**config.mk**
```make
export PLATFORM = ihp-sg13g2
export DESIGN_NAME = mips_mc_control
export DESIGN_NICKNAME = d
export VERILOG_FILES = /design/src/rtl/mips_mc_pkg.sv /design/src/rtl/mips_mc_wait_timer.sv /design/src/rtl/mips_mc_control.sv
export SDC_FILE = /design/constraint.sdc
export NUM_CORES = 1
export LEC_CHECK = 0
export BUFFER_PORTS_ARGS = -buffer_cell sg13g2_buf_2
export CORE_ASPECT_RATIO = 1.1
export CORE_MARGIN = 20
export CORE_UTILIZATION = 50
export DETAILED_ROUTE_END_ITERATION = 16
export GPL_TIMING_DRIVEN = 1
export PLACE_DENSITY = 0.75
export SLEW_MARGIN = 40
export SYNTH_ARGS = -nofsm -noshare
export SYNTH_HDL_FRONTEND = slang
export SYNTH_SLANG_ARGS = --single-unit
```
**constraint.sdc**
```tcl
create_clock -name clock_in -period 2 [get_ports clock_in]
set_input_delay 0.6 -clock clock_in [delete_from_list [all_inputs] [get_ports clock_in]]
set_output_delay 0.6 -clock clock_in [all_outputs]
set_load 0.03 [all_outputs]
```
**src/rtl/mips_mc_pkg.sv**
```systemverilog
`default_nettype none
// ============================================================================
// mips_mc_pkg: state, opcode and datapath-select encodings for mips_mc_control.
// Rev 1.0
// ============================================================================
package mips_mc_pkg;

  typedef enum logic [3:0] {
    IDLE     = 4'd0,
    FETCH    = 4'd1,
    DECODE   = 4'd2,
    MEMADR   = 4'd3,
    MEMREAD  = 4'd4,
    MEMWB    = 4'd5,
    MEMWRITE = 4'd6,
    EXECUTE  = 4'd7,
    ALUWB    = 4'd8,
    ADDI_EX  = 4'd9,
    ADDI_WB  = 4'd10,
    BRANCH   = 4'd11,
    JUMP     = 4'd12,
    TRAP     = 4'd13
  } state_t;

  localparam logic [5:0] OP_RTYPE = 6'b000000;
  localparam logic [5:0] OP_LW    = 6'b100011;
  localparam logic [5:0] OP_SW    = 6'b101011;
  localparam logic [5:0] OP_BEQ   = 6'b000100;
  localparam logic [5:0] OP_J     = 6'b000010;
  localparam logic [5:0] OP_ADDI  = 6'b001000;

  localparam logic [1:0] ALUOP_ADD   = 2'b00;
  localparam logic [1:0] ALUOP_SUB   = 2'b01;
  localparam logic [1:0] ALUOP_FUNCT = 2'b10;

  localparam logic [1:0] SRCB_B       = 2'b00;
  localparam logic [1:0] SRCB_FOUR    = 2'b01;
  localparam logic [1:0] SRCB_IMM     = 2'b10;
  localparam logic [1:0] SRCB_IMM_SH2 = 2'b11;

  localparam logic [1:0] PCSRC_ALU    = 2'b00;
  localparam logic [1:0] PCSRC_ALUOUT = 2'b01;
  localparam logic [1:0] PCSRC_JUMP   = 2'b10;

  typedef struct packed {
    logic       pc_write;
    logic       pc_write_cond;
    logic       iord;
    logic       mem_read;
    logic       mem_write;
    logic       ir_write;
    logic       memto_reg;
    logic       reg_dst;
    logic       reg_write;
    logic       alu_src_a;
    logic [1:0] alu_src_b;
    logic [1:0] alu_op;
    logic [1:0] pc_source;
  } ctrl_t;

  // States that talk to memory and therefore wait on the ready handshake.
  function automatic logic is_mem_state(input state_t s);
    return (s == FETCH) || (s == MEMREAD) || (s == MEMWRITE);
  endfunction

endpackage
`default_nettype wire

```
**src/rtl/mips_mc_wait_timer.sv**
```systemverilog
`default_nettype none
// ============================================================================
// mips_mc_wait_timer: counts consecutive not-ready memory cycles, flags expiry.
// Rev 1.0
// ============================================================================
module mips_mc_wait_timer #(
  parameter int TIMEOUT_CYCLES = 16
) (
  input  logic clk_i,
  input  logic rst_i,
  input  logic active_i,
  input  logic ready_i,
  output logic expire_o
);

  if (TIMEOUT_CYCLES == 0) begin : g_disabled
    logic unused_inputs;
    assign unused_inputs = ^{clk_i, rst_i, active_i, ready_i};
    assign expire_o      = 1'b0;
  end else begin : g_enabled
    localparam int W = (TIMEOUT_CYCLES > 1) ? $clog2(TIMEOUT_CYCLES) : 1;
    localparam logic [W-1:0] LIMIT = W'(TIMEOUT_CYCLES - 1);

    logic [W-1:0] wait_q;
    logic [W-1:0] wait_d;
    logic         at_limit;

    // Expiry fires on the not-ready cycle that would make the count hit the limit.
    assign at_limit = active_i && !ready_i && (wait_q == LIMIT);

    always_comb begin
      wait_d = wait_q;
      if (!active_i || ready_i || at_limit) begin
        wait_d = '0;
      end else begin
        wait_d = wait_q + W'(1);
      end
    end

    always_ff @(posedge clk_i) begin
      if (rst_i) begin
        wait_q <= '0;
      end else begin
        wait_q <= wait_d;
      end
    end

    assign expire_o = at_limit;
  end

endmodule
`default_nettype wire

```
**src/rtl/mips_mc_control.sv**
```systemverilog
`default_nettype none
// ============================================================================
// mips_mc_control: Moore control sequencer for the multi-cycle MIPS datapath.
// Rev 1.0
// ============================================================================
module mips_mc_control #(
  parameter int COUNT_WIDTH    = 32,
  parameter int TIMEOUT_CYCLES = 16
) (
  input  logic                   clock_in,
  input  logic                   reset_in,
  input  logic [5:0]             opcode_in,
  input  logic                   mem_ready_in,
  output logic                   pcWrite_out,
  output logic                   pcWriteCond_out,
  output logic                   iorD_out,
  output logic                   memRead_out,
  output logic                   memWrite_out,
  output logic                   irWrite_out,
  output logic                   memtoReg_out,
  output logic                   regDst_out,
  output logic                   regWrite_out,
  output logic                   aluSrcA_out,
  output logic [1:0]             aluSrcB_out,
  output logic [1:0]             aluOp_out,
  output logic [1:0]             pcSource_out,
  output logic [3:0]             state_out,
  output logic                   halted_out,
  output logic                   timeout_out,
  output logic [COUNT_WIDTH-1:0] instr_count_out
);

  import mips_mc_pkg::*;

  state_t                 state_q;
  state_t                 state_d;
  ctrl_t                  ctrl;
  ctrl_t                  ctrl_gated;
  logic                   timeout_q;
  logic                   timeout_d;
  logic [COUNT_WIDTH-1:0] count_q;
  logic [COUNT_WIDTH-1:0] count_d;
  logic                   expire;
  logic                   retire;

  mips_mc_wait_timer #(
    .TIMEOUT_CYCLES(TIMEOUT_CYCLES)
  ) u_wait_timer (
    .clk_i   (clock_in),
    .rst_i   (reset_in),
    .active_i(is_mem_state(state_q)),
    .ready_i (mem_ready_in),
    .expire_o(expire)
  );

  always_comb begin
    state_d = state_q;
    ctrl    = '0;
    case (state_q)
      IDLE: state_d = FETCH;
      FETCH: begin
        ctrl.mem_read  = 1'b1;
        ctrl.alu_src_b = SRCB_FOUR;
        ctrl.alu_op    = ALUOP_ADD;
        ctrl.pc_source = PCSRC_ALU;
        ctrl.ir_write  = mem_ready_in;
        ctrl.pc_write  = mem_ready_in;
        if (mem_ready_in)  state_d = DECODE;
        else if (expire)   state_d = TRAP;
      end
      DECODE: begin
        ctrl.alu_src_b = SRCB_IMM_SH2;
        ctrl.alu_op    = ALUOP_ADD;
        case (opcode_in)
          OP_RTYPE:    state_d = EXECUTE;
          OP_LW, OP_SW: state_d = MEMADR;
          OP_ADDI:     state_d = ADDI_EX;
          OP_BEQ:      state_d = BRANCH;
          OP_J:        state_d = JUMP;
          default:     state_d = TRAP;
        endcase
      end
      MEMADR: begin
        ctrl.alu_src_a = 1'b1;
        ctrl.alu_src_b = SRCB_IMM;
        ctrl.alu_op    = ALUOP_ADD;
        if (opcode_in == OP_LW)      state_d = MEMREAD;
        else if (opcode_in == OP_SW) state_d = MEMWRITE;
        else                         state_d = TRAP;
      end
      MEMREAD: begin
        ctrl.mem_read = 1'b1;
        ctrl.iord     = 1'b1;
        if (mem_ready_in) state_d = MEMWB;
        else if (expire)  state_d = TRAP;
      end
      MEMWB: begin
        ctrl.memto_reg = 1'b1;
        ctrl.reg_write = 1'b1;
        state_d        = FETCH;
      end
      MEMWRITE: begin
        ctrl.mem_write = 1'b1;
        ctrl.iord      = 1'b1;
        if (mem_ready_in) state_d = FETCH;
        else if (expire)  state_d = TRAP;
      end
      EXECUTE: begin
        ctrl.alu_src_a = 1'b1;
        ctrl.alu_src_b = SRCB_B;
        ctrl.alu_op    = ALUOP_FUNCT;
        state_d        = ALUWB;
      end
      ALUWB: begin
        ctrl.reg_dst   = 1'b1;
        ctrl.reg_write = 1'b1;
        state_d        = FETCH;
      end
      ADDI_EX: begin
        ctrl.alu_src_a = 1'b1;
        ctrl.alu_src_b = SRCB_IMM;
        ctrl.alu_op    = ALUOP_ADD;
        state_d        = ADDI_WB;
      end
      ADDI_WB: begin
        ctrl.reg_write = 1'b1;
        state_d        = FETCH;
      end
      BRANCH: begin
        ctrl.alu_src_a     = 1'b1;
        ctrl.alu_src_b     = SRCB_B;
        ctrl.alu_op        = ALUOP_SUB;
        ctrl.pc_write_cond = 1'b1;
        ctrl.pc_source     = PCSRC_ALUOUT;
        state_d            = FETCH;
      end
      JUMP: begin
        ctrl.pc_write  = 1'b1;
        ctrl.pc_source = PCSRC_JUMP;
        state_d        = FETCH;
      end
      TRAP:    state_d = TRAP;
      default: state_d = TRAP;
    endcase
  end

  // An instruction retires when its last step hands control back to FETCH.
  assign retire = (state_d == FETCH) && (state_q != IDLE) && (state_q != FETCH);

  always_comb begin
    timeout_d = timeout_q | expire;
    count_d   = retire ? count_q + COUNT_WIDTH'(1) : count_q;
  end

  always_ff @(posedge clock_in) begin
    if (reset_in) begin
      state_q   <= IDLE;
      timeout_q <= 1'b0;
      count_q   <= '0;
    end else begin
      state_q   <= state_d;
      timeout_q <= timeout_d;
      count_q   <= count_d;
    end
  end

  // Strobes drop combinationally under reset so an in-flight access is cut off at once.
  assign ctrl_gated = reset_in ? '0 : ctrl;

  assign pcWrite_out     = ctrl_gated.pc_write;
  assign pcWriteCond_out = ctrl_gated.pc_write_cond;
  assign iorD_out        = ctrl_gated.iord;
  assign memRead_out     = ctrl_gated.mem_read;
  assign memWrite_out    = ctrl_gated.mem_write;
  assign irWrite_out     = ctrl_gated.ir_write;
  assign memtoReg_out    = ctrl_gated.memto_reg;
  assign regDst_out      = ctrl_gated.reg_dst;
  assign regWrite_out    = ctrl_gated.reg_write;
  assign aluSrcA_out     = ctrl_gated.alu_src_a;
  assign aluSrcB_out     = ctrl_gated.alu_src_b;
  assign aluOp_out       = ctrl_gated.alu_op;
  assign pcSource_out    = ctrl_gated.pc_source;
  assign state_out       = state_q;
  assign halted_out      = (state_q == TRAP);
  assign timeout_out     = timeout_q;
  assign instr_count_out = count_q;

endmodule
`default_nettype wire

```
==> impl_results.md, run 1 <==
* Synthesis-stage register bit count at between 40 and 50
* I/O Buffers at 62
* Total congestion overflow at 0
* Hold buffer count at cts at 0
* Period utilization at 0.9259
* Placed insts at between 400 and 500
* Synth Warn # at 1
* CP startpoint kind: input port
* Fin. max-slew vios at 0
* Worst-path fanout max at 8
* Max Freq at 540.0 MHz
* Die area at approximately 0.020 mm2
* Detailed Route Iter0 Violations at between 150 and 200
* Pwr/cell area at between 200 and 300 mW/mm2
* ANT nets after route at 0
* Final setup vio count at 0
* IR drop worst, VDD at around 4.6 mV
* Post-detail-place hpwl at between 8000 and 9000 um
* Final Critical Period at approximately 1.9 ns
* Area leader, netlist: dfrbpq_1
* Diodes inserted at 0
* Fin cells at between 400 and 500
* RSZ-0062 raised after global routing: no
* Worst-Margin Slew at approximately 0.28 ns
* DP Worst Slack at -0.1016 ns
* Critical Path RT at ~2.1 ns
* Clock Tree Root: buf_4
* Metal3 WL at ~4200 um
* Clk sinks at between 40 and 50
* Initial core utilization at 0.5226
* Die Ht at ~150 um
* Core Rows at 27
* WL Metal2 at 5397 um
* Fillers at around 550
* Well Taps at 0
* Post-route DRC at 0
* Layout area overhead at 19.53%
* Yosys top cell area share at 0.3903
* H-tree levels at 3
* Vias/cell at around 5.6
* First-pass GRT wire length at approximately 16000 um
* Vias in the first global route at 2664
* Worst hold slack at 0.3083 ns
* Worst-Skew Late Latency at approximately 0.23 ns
* P_leak at around 250 nW
* Post-Layout Inst Area at between 0.006 and 0.007 mm2
* I/O Pins at 63
* Synth unique cells at 32
* Final Util at 0.6247
* CTS Buffer Depth at 2
* Fin Setup TNS at 0 ns
* CTS clk-pin slew, worst paths at approximately 0.04 ns
* Setup CP Type: input port to register
* Status: finished clean
* Most frequent cell after synthesis: nor2_1
* Nets@finish at 480
* Die extent in x at approximately 140 um
* Max-Slew Margin vs Limit at 0.8886
* Layout cell share with drive strength beyond 1 at 0.1933
* Top cells by area, synth: dfrbpq_1 39%, mux2_1 10%, nor2_1 7.9%
* Vias post-DR at 2668
* Gr usage total at 0.07015
* Antenna violations before repair at 0
* WL/cell at around 21 um
* WL Metal4 at about 440 um
* Hold Crit Class: register to register
* Hold Vio Cnt, Final at 0
* Post-CTS resize count at 0
* GP Congestion at between 0.4 and 0.5
* Largest net degree at the start of global routing at 9
* Crit end category: register
* Avg Inst Size Synth at 14.87 um2
* First drt pass iteration count at 4
* Core area at 0.009847 mm2
* Primary FF master, synth: dfrbpq_1
* Post-CTS setup buffer count at 0
* Final worst slack at between 0.1 and 0.15 ns
* Sequential-to-total area share from yosys stat at 0.3903
* Post-synth top cells: 56 x nor2_1, 41 x dfrbpq_1, 29 x mux2_1, 26 x nor3_1, 24 x nor2b_1
* Skew final at 0.003038 ns
* Num CTS Buffers at 9
* Max-Cap Viols at 0
* DRT Wirelength at about 10000 um
* Power Total at 1.739 mW
* Max-fanout violation count at 0
* Mapped Area at 0.005146 mm2
* Post-Synthesis Cells at 346
* CTS tree: built
* Worst EP arrival at just under 2 ns
* Placed Area at 0.005982 mm2
-- worst paths after layout --
kind | from | slack (ns) | endpoint | depth (start not counted)
worst max-delay path | opcode_in[5] | 0.15 | instr_count_out[15] | 9
worst min-delay path | timeout_out | 0.31 | timeout_out | 2
worst max register to register | state_out[3] | 0.27 | instr_count_out[15] | 9
worst min register to register | timeout_out | 0.31 | timeout_out | 2
-- layout by cell type (no fill, tap or decap), drive strengths merged, types with 17 or more instances in the layout --
cell type	synthesis	final
nor3	35	35
mux2	29	29
nor2b	24	24
tiehi	1	41
buf	23	108
dfrbpq	41	41
nand2	22	22
a21oi	17	17
inv	21	28
nor2	56	56
-- power breakdown --
part,internal [mW],switching (mW)
Clock,0.176,0.195
Combinational,0.0802,0.152
Sequential,1.12,0.0136
-- critical path, stage by stage --
cell      delay [ns]
buf_2           0.06
nor4_1          0.24
o21ai_1         0.12
a221oi_1        0.19
nand3_1         0.14
buf_4           0.12
buf_2           0.11
nor4_1          0.18
mux2_1          0.20
-- logic make-up (layout without fill, tap and decap cells) --
logic type / count (synthesis) / in the layout / share of synthesized area
other: 1 / 41 / 0.001410
and+or+nand+nor: 190 / 190 / 0.3413
buffers and inverters: 46 / 136 / 0.08498
xor gates and xnor gates: 5 / 5 / 0.01410
DFF: 41 / 41 / 0.3903
muxes: 29 / 29 / 0.1023
AOI/OAI and AO/OA: 34 / 34 / 0.06557
-- flip-flops by register name (all words and copies together), names as in the netlist --
name and count:
instr_count_out 32, state_out 4, u_wait_timer.g_enabled.wait_q 4, timeout_out 1
-- layout make-up --
cell class / instances / area (um2) / share of cell area
multi-input cells: 258 / 2703 / 0.4395
clock buffers: 9 / 130.6 / 0.02124
clock inverters: 7 / 38.10 / 0.006195
repair buffers: 99 / 858.2 / 0.1395
tie cells: 41 / 297.6 / 0.04838
inverters: 21 / 114.3 / 0.01858
flip-flops and latches: 41 / 2009 / 0.3265
-- per-layer routing --
metal | global-route usage | vias up | share of wire
Metal1 | - | 1427 | -
Metal2 | 0.1830 | 1171 | 0.54
Metal3 | 0.1010 | 70 | 0.42
Metal4 | 0.005027 | 0 | 0.044
Metal5 | 0 | - | 0
No activity file was read; power rests on OpenSTA's default activity.
==> run 2: changes to the inputs <==
- ABC_CLOCK_PERIOD_IN_PS: default -> 2000
- BUFFER_PORTS_ARGS: -buffer_cell sg13g2_buf_2 -> -buffer_cell sg13g2_buf_4
==> impl_results.md, run 2 (synthesized netlist as in run 1, its figures left out) <==
* Final Critical Period at 1.864 ns (+0.01237 ns)
* Setup CP Type: input port to register
* Max stage delay on crit path at 0.21 ns (-0.03 ns)
* Post-CTS resize count at 0 (unchanged)
* Vias post-DR at 2644 (-0.90%)
* GP Congestion at 0.4947 (+0.57%)
* R2r startpoint: state_out[3]
* Clock Tree Root: buf_4
* Hold path cells at 2 (unchanged)
* R2R cell count at 9 (unchanged)
* Max reg flops at 32 (unchanged)
* Max-fanout violation count at 0 (unchanged)
* Well Taps at 0 (unchanged)
* Final worst slack at 0.1358 ns (-0.01237 ns)
* Skew final at 0.006551 ns (+0.003513 ns)
* Hold Crit Class: register to register
* Max-Slew Margin vs Limit at 0.8790 (-0.009590)
* HP Start: timeout_out
* ANT nets after route at 0 (unchanged)
* Worst-path fanout max at 8 (unchanged)
* RSZ-0062 raised after global routing: no
* Status: finished clean
* Clk sinks at 41 (unchanged)
* Antenna violations before repair at 0 (unchanged)
* CTS Buffer Depth at 2 (unchanged)
* Critical-path cell list: buf_4 > and3_1 > a21o_1 > a221oi_1 > buf_1 > nand4_1 > buf_1 > nor4_1 > mux2_1
* WL/cell at 21.62 um (+2.9%)
* First drt pass iteration count at 4 (unchanged)
* Critical Path RT at 2.11 ns (about the same)
* Max Freq at 536.4 MHz (-0.66%)
* Nets@finish at 479 (-0.21%)
* H-tree levels at 3 (unchanged)
* Post-route DRC at 0 (unchanged)
* Layout cell share with drive strength beyond 1 at 0.1916 (-0.001698)
* Hold Vio Cnt, Final at 0 (unchanged)
* Initial core utilization at 0.5226 (unchanged)
* Vias/cell at 5.566 (-0.69%)
* Most common cell after layout, fill and taps aside: buf_4
* Crit Reg-Reg Endpoint: instr_count_out[22]
* Slowest CP cell: a221oi_1
* Post-detail-place hpwl at 8204 um (+1.2%)
* Die extent in x at 136.7 um (unchanged)
* Post-CTS setup buffer count at 0 (unchanged)
* Layout area overhead at 25.71%
* CTS clk-pin slew, worst paths at 0.04 ns (about the same)
* DP Worst Slack at -0.04265 ns (+0.05896 ns)
* P_leak at 244.3 nW (-3.5%)
* IR drop worst, VDD at 2.592 mV (-43%)
* Period utilization at 0.9321 (+0.006185)
* Worst EP arrival at 1.97 ns (about the same)
* Highest-count cells in the layout ignoring fill and taps: 72 x buf_4, 56 x nor2_1, 41 x dfrbpq_1, 41 x tiehi, 31 x buf_1
* Die area at 0.02002 mm2 (unchanged)
* Vias in the first global route at 2618 (-1.7%)
* Fin. max-slew vios at 0 (unchanged)
* Hold buffer count at cts at 0 (unchanged)
* DRT Wirelength at 10270 um (+2.7%)
* Worst-Margin Slew at 0.3035 ns (+0.02405 ns)
* Gr usage total at 0.07157 (+0.001427)
* Power Total at 1.758 mW (+1.1%)
* Die Ht at 146.4 um (unchanged)
* I/O Buffers at 62 (unchanged)
* Final setup vio count at 0 (unchanged)
* First-pass GRT wire length at 16600 um (+2.5%)
* Crit path top cell by count: buf_1
* CTS tree: built
* Reg-to-reg slack, setup at 0.24 ns (-0.03 ns)
* Hold path endpoint: timeout_out
* Detailed Route Iter0 Violations at 222 (+29%)
* Total congestion overflow at 0 (unchanged)
* Core Rows at 27 (unchanged)
* CP startpoint kind: input port
* Largest net degree at the start of global routing at 9 (unchanged)
* Crit end category: register
* Max-Cap Viols at 0 (unchanged)
* Diodes inserted at 0 (unchanged)
* Pwr/cell area at 271.8 mW/mm2 (-3.9%)
* Worst-Skew Late Latency at 0.23 ns (about the same)
* Core area at 0.009847 mm2 (unchanged)
* I/O Pins at 63 (unchanged)
* Num CTS Buffers at 9 (unchanged)
-- run 2: cell types whose count changed in the layout (fill, tap and decap cells not counted) --
cell and change:
buf_4 +60, buf_2 -61
-- run 2: cell type report --
class / count / area, um2
Clock inverter: 7 / 38.10
Clock buffer: 9 / 130.6
Fill cell: 524 / 3378
Sequential cell: 41 / 2009
Tie cell: 41 / 297.6
Timing Repair Buffer: 98 / 1176
Inverter: 21 / 114.3
Multi-Input combinational cell: 258 / 2703
-- run 2: how the worst max path moves through the flow --
stage | from | cells past startpoint | slack, ns | to
5_1_grt | state_out[0] | 4 | 0.02 | pcWriteCond_out
4_1_cts | state_out[3] | 6 | 0.18 | pcWrite_out
2_1_floorplan | reset_in | 5 | 0.07 | aluOp_out[0]
3_5_place_dp | mem_ready_in | 9 | -0.04 | instr_count_out[22]
6_report | opcode_in[1] | 9 | 0.14 | instr_count_out[22]
3_3_place_gp | mem_ready_in | 9 | -0.05 | instr_count_out[16]
-- run 2: critical path: cells and delay by family --
family | cells | cell delay, ns
simple gates | 3 | 0.43
buf+inv | 3 | 0.37
compound gates | 2 | 0.36
mux | 1 | 0.21
-- run 2: metrics by stage --
| stage | cells | instance area [um2] | utilization | hold slack [ns] | TNS [ns] |
|---|---|---|---|---|---|
| 6_report | 475 | 6468 | 0.6569 | 0.3130 | 0 |
| 5_1_grt | 475 | 6468 | 0.6569 | 0.3605 | 0 |
| 4_1_cts | 475 | 6468 | 0.6569 | 0.3115 | 0 |
| 3_5_place_dp | 459 | 6300 | 0.6398 | 0.2975 | -0.1334 |
| 3_3_place_gp | 459 | 6300 | 0.6398 | 0.2921 | -0.1503 |
| 2_1_floorplan | 386 | 5447 | - | 0.2919 | 0 |
-- run 2: power by group --
group | total [mW] | internal, mW | switching [mW]
clock network | 0.377 | 0.176 | 0.200
logic | 0.246 | 0.0908 | 0.155
registers | 1.14 | 1.12 | 0.0135
total | 1.76 | 1.39 | 0.369
-- run 2: metal layers --
metal	vias to the layer above	GRT usage	wire length, um
Metal1	1431	-	-
Metal3	54	0.1034	4170
Metal4	0	0	228
Metal2	1159	0.1915	5870
Metal5	-	0	0
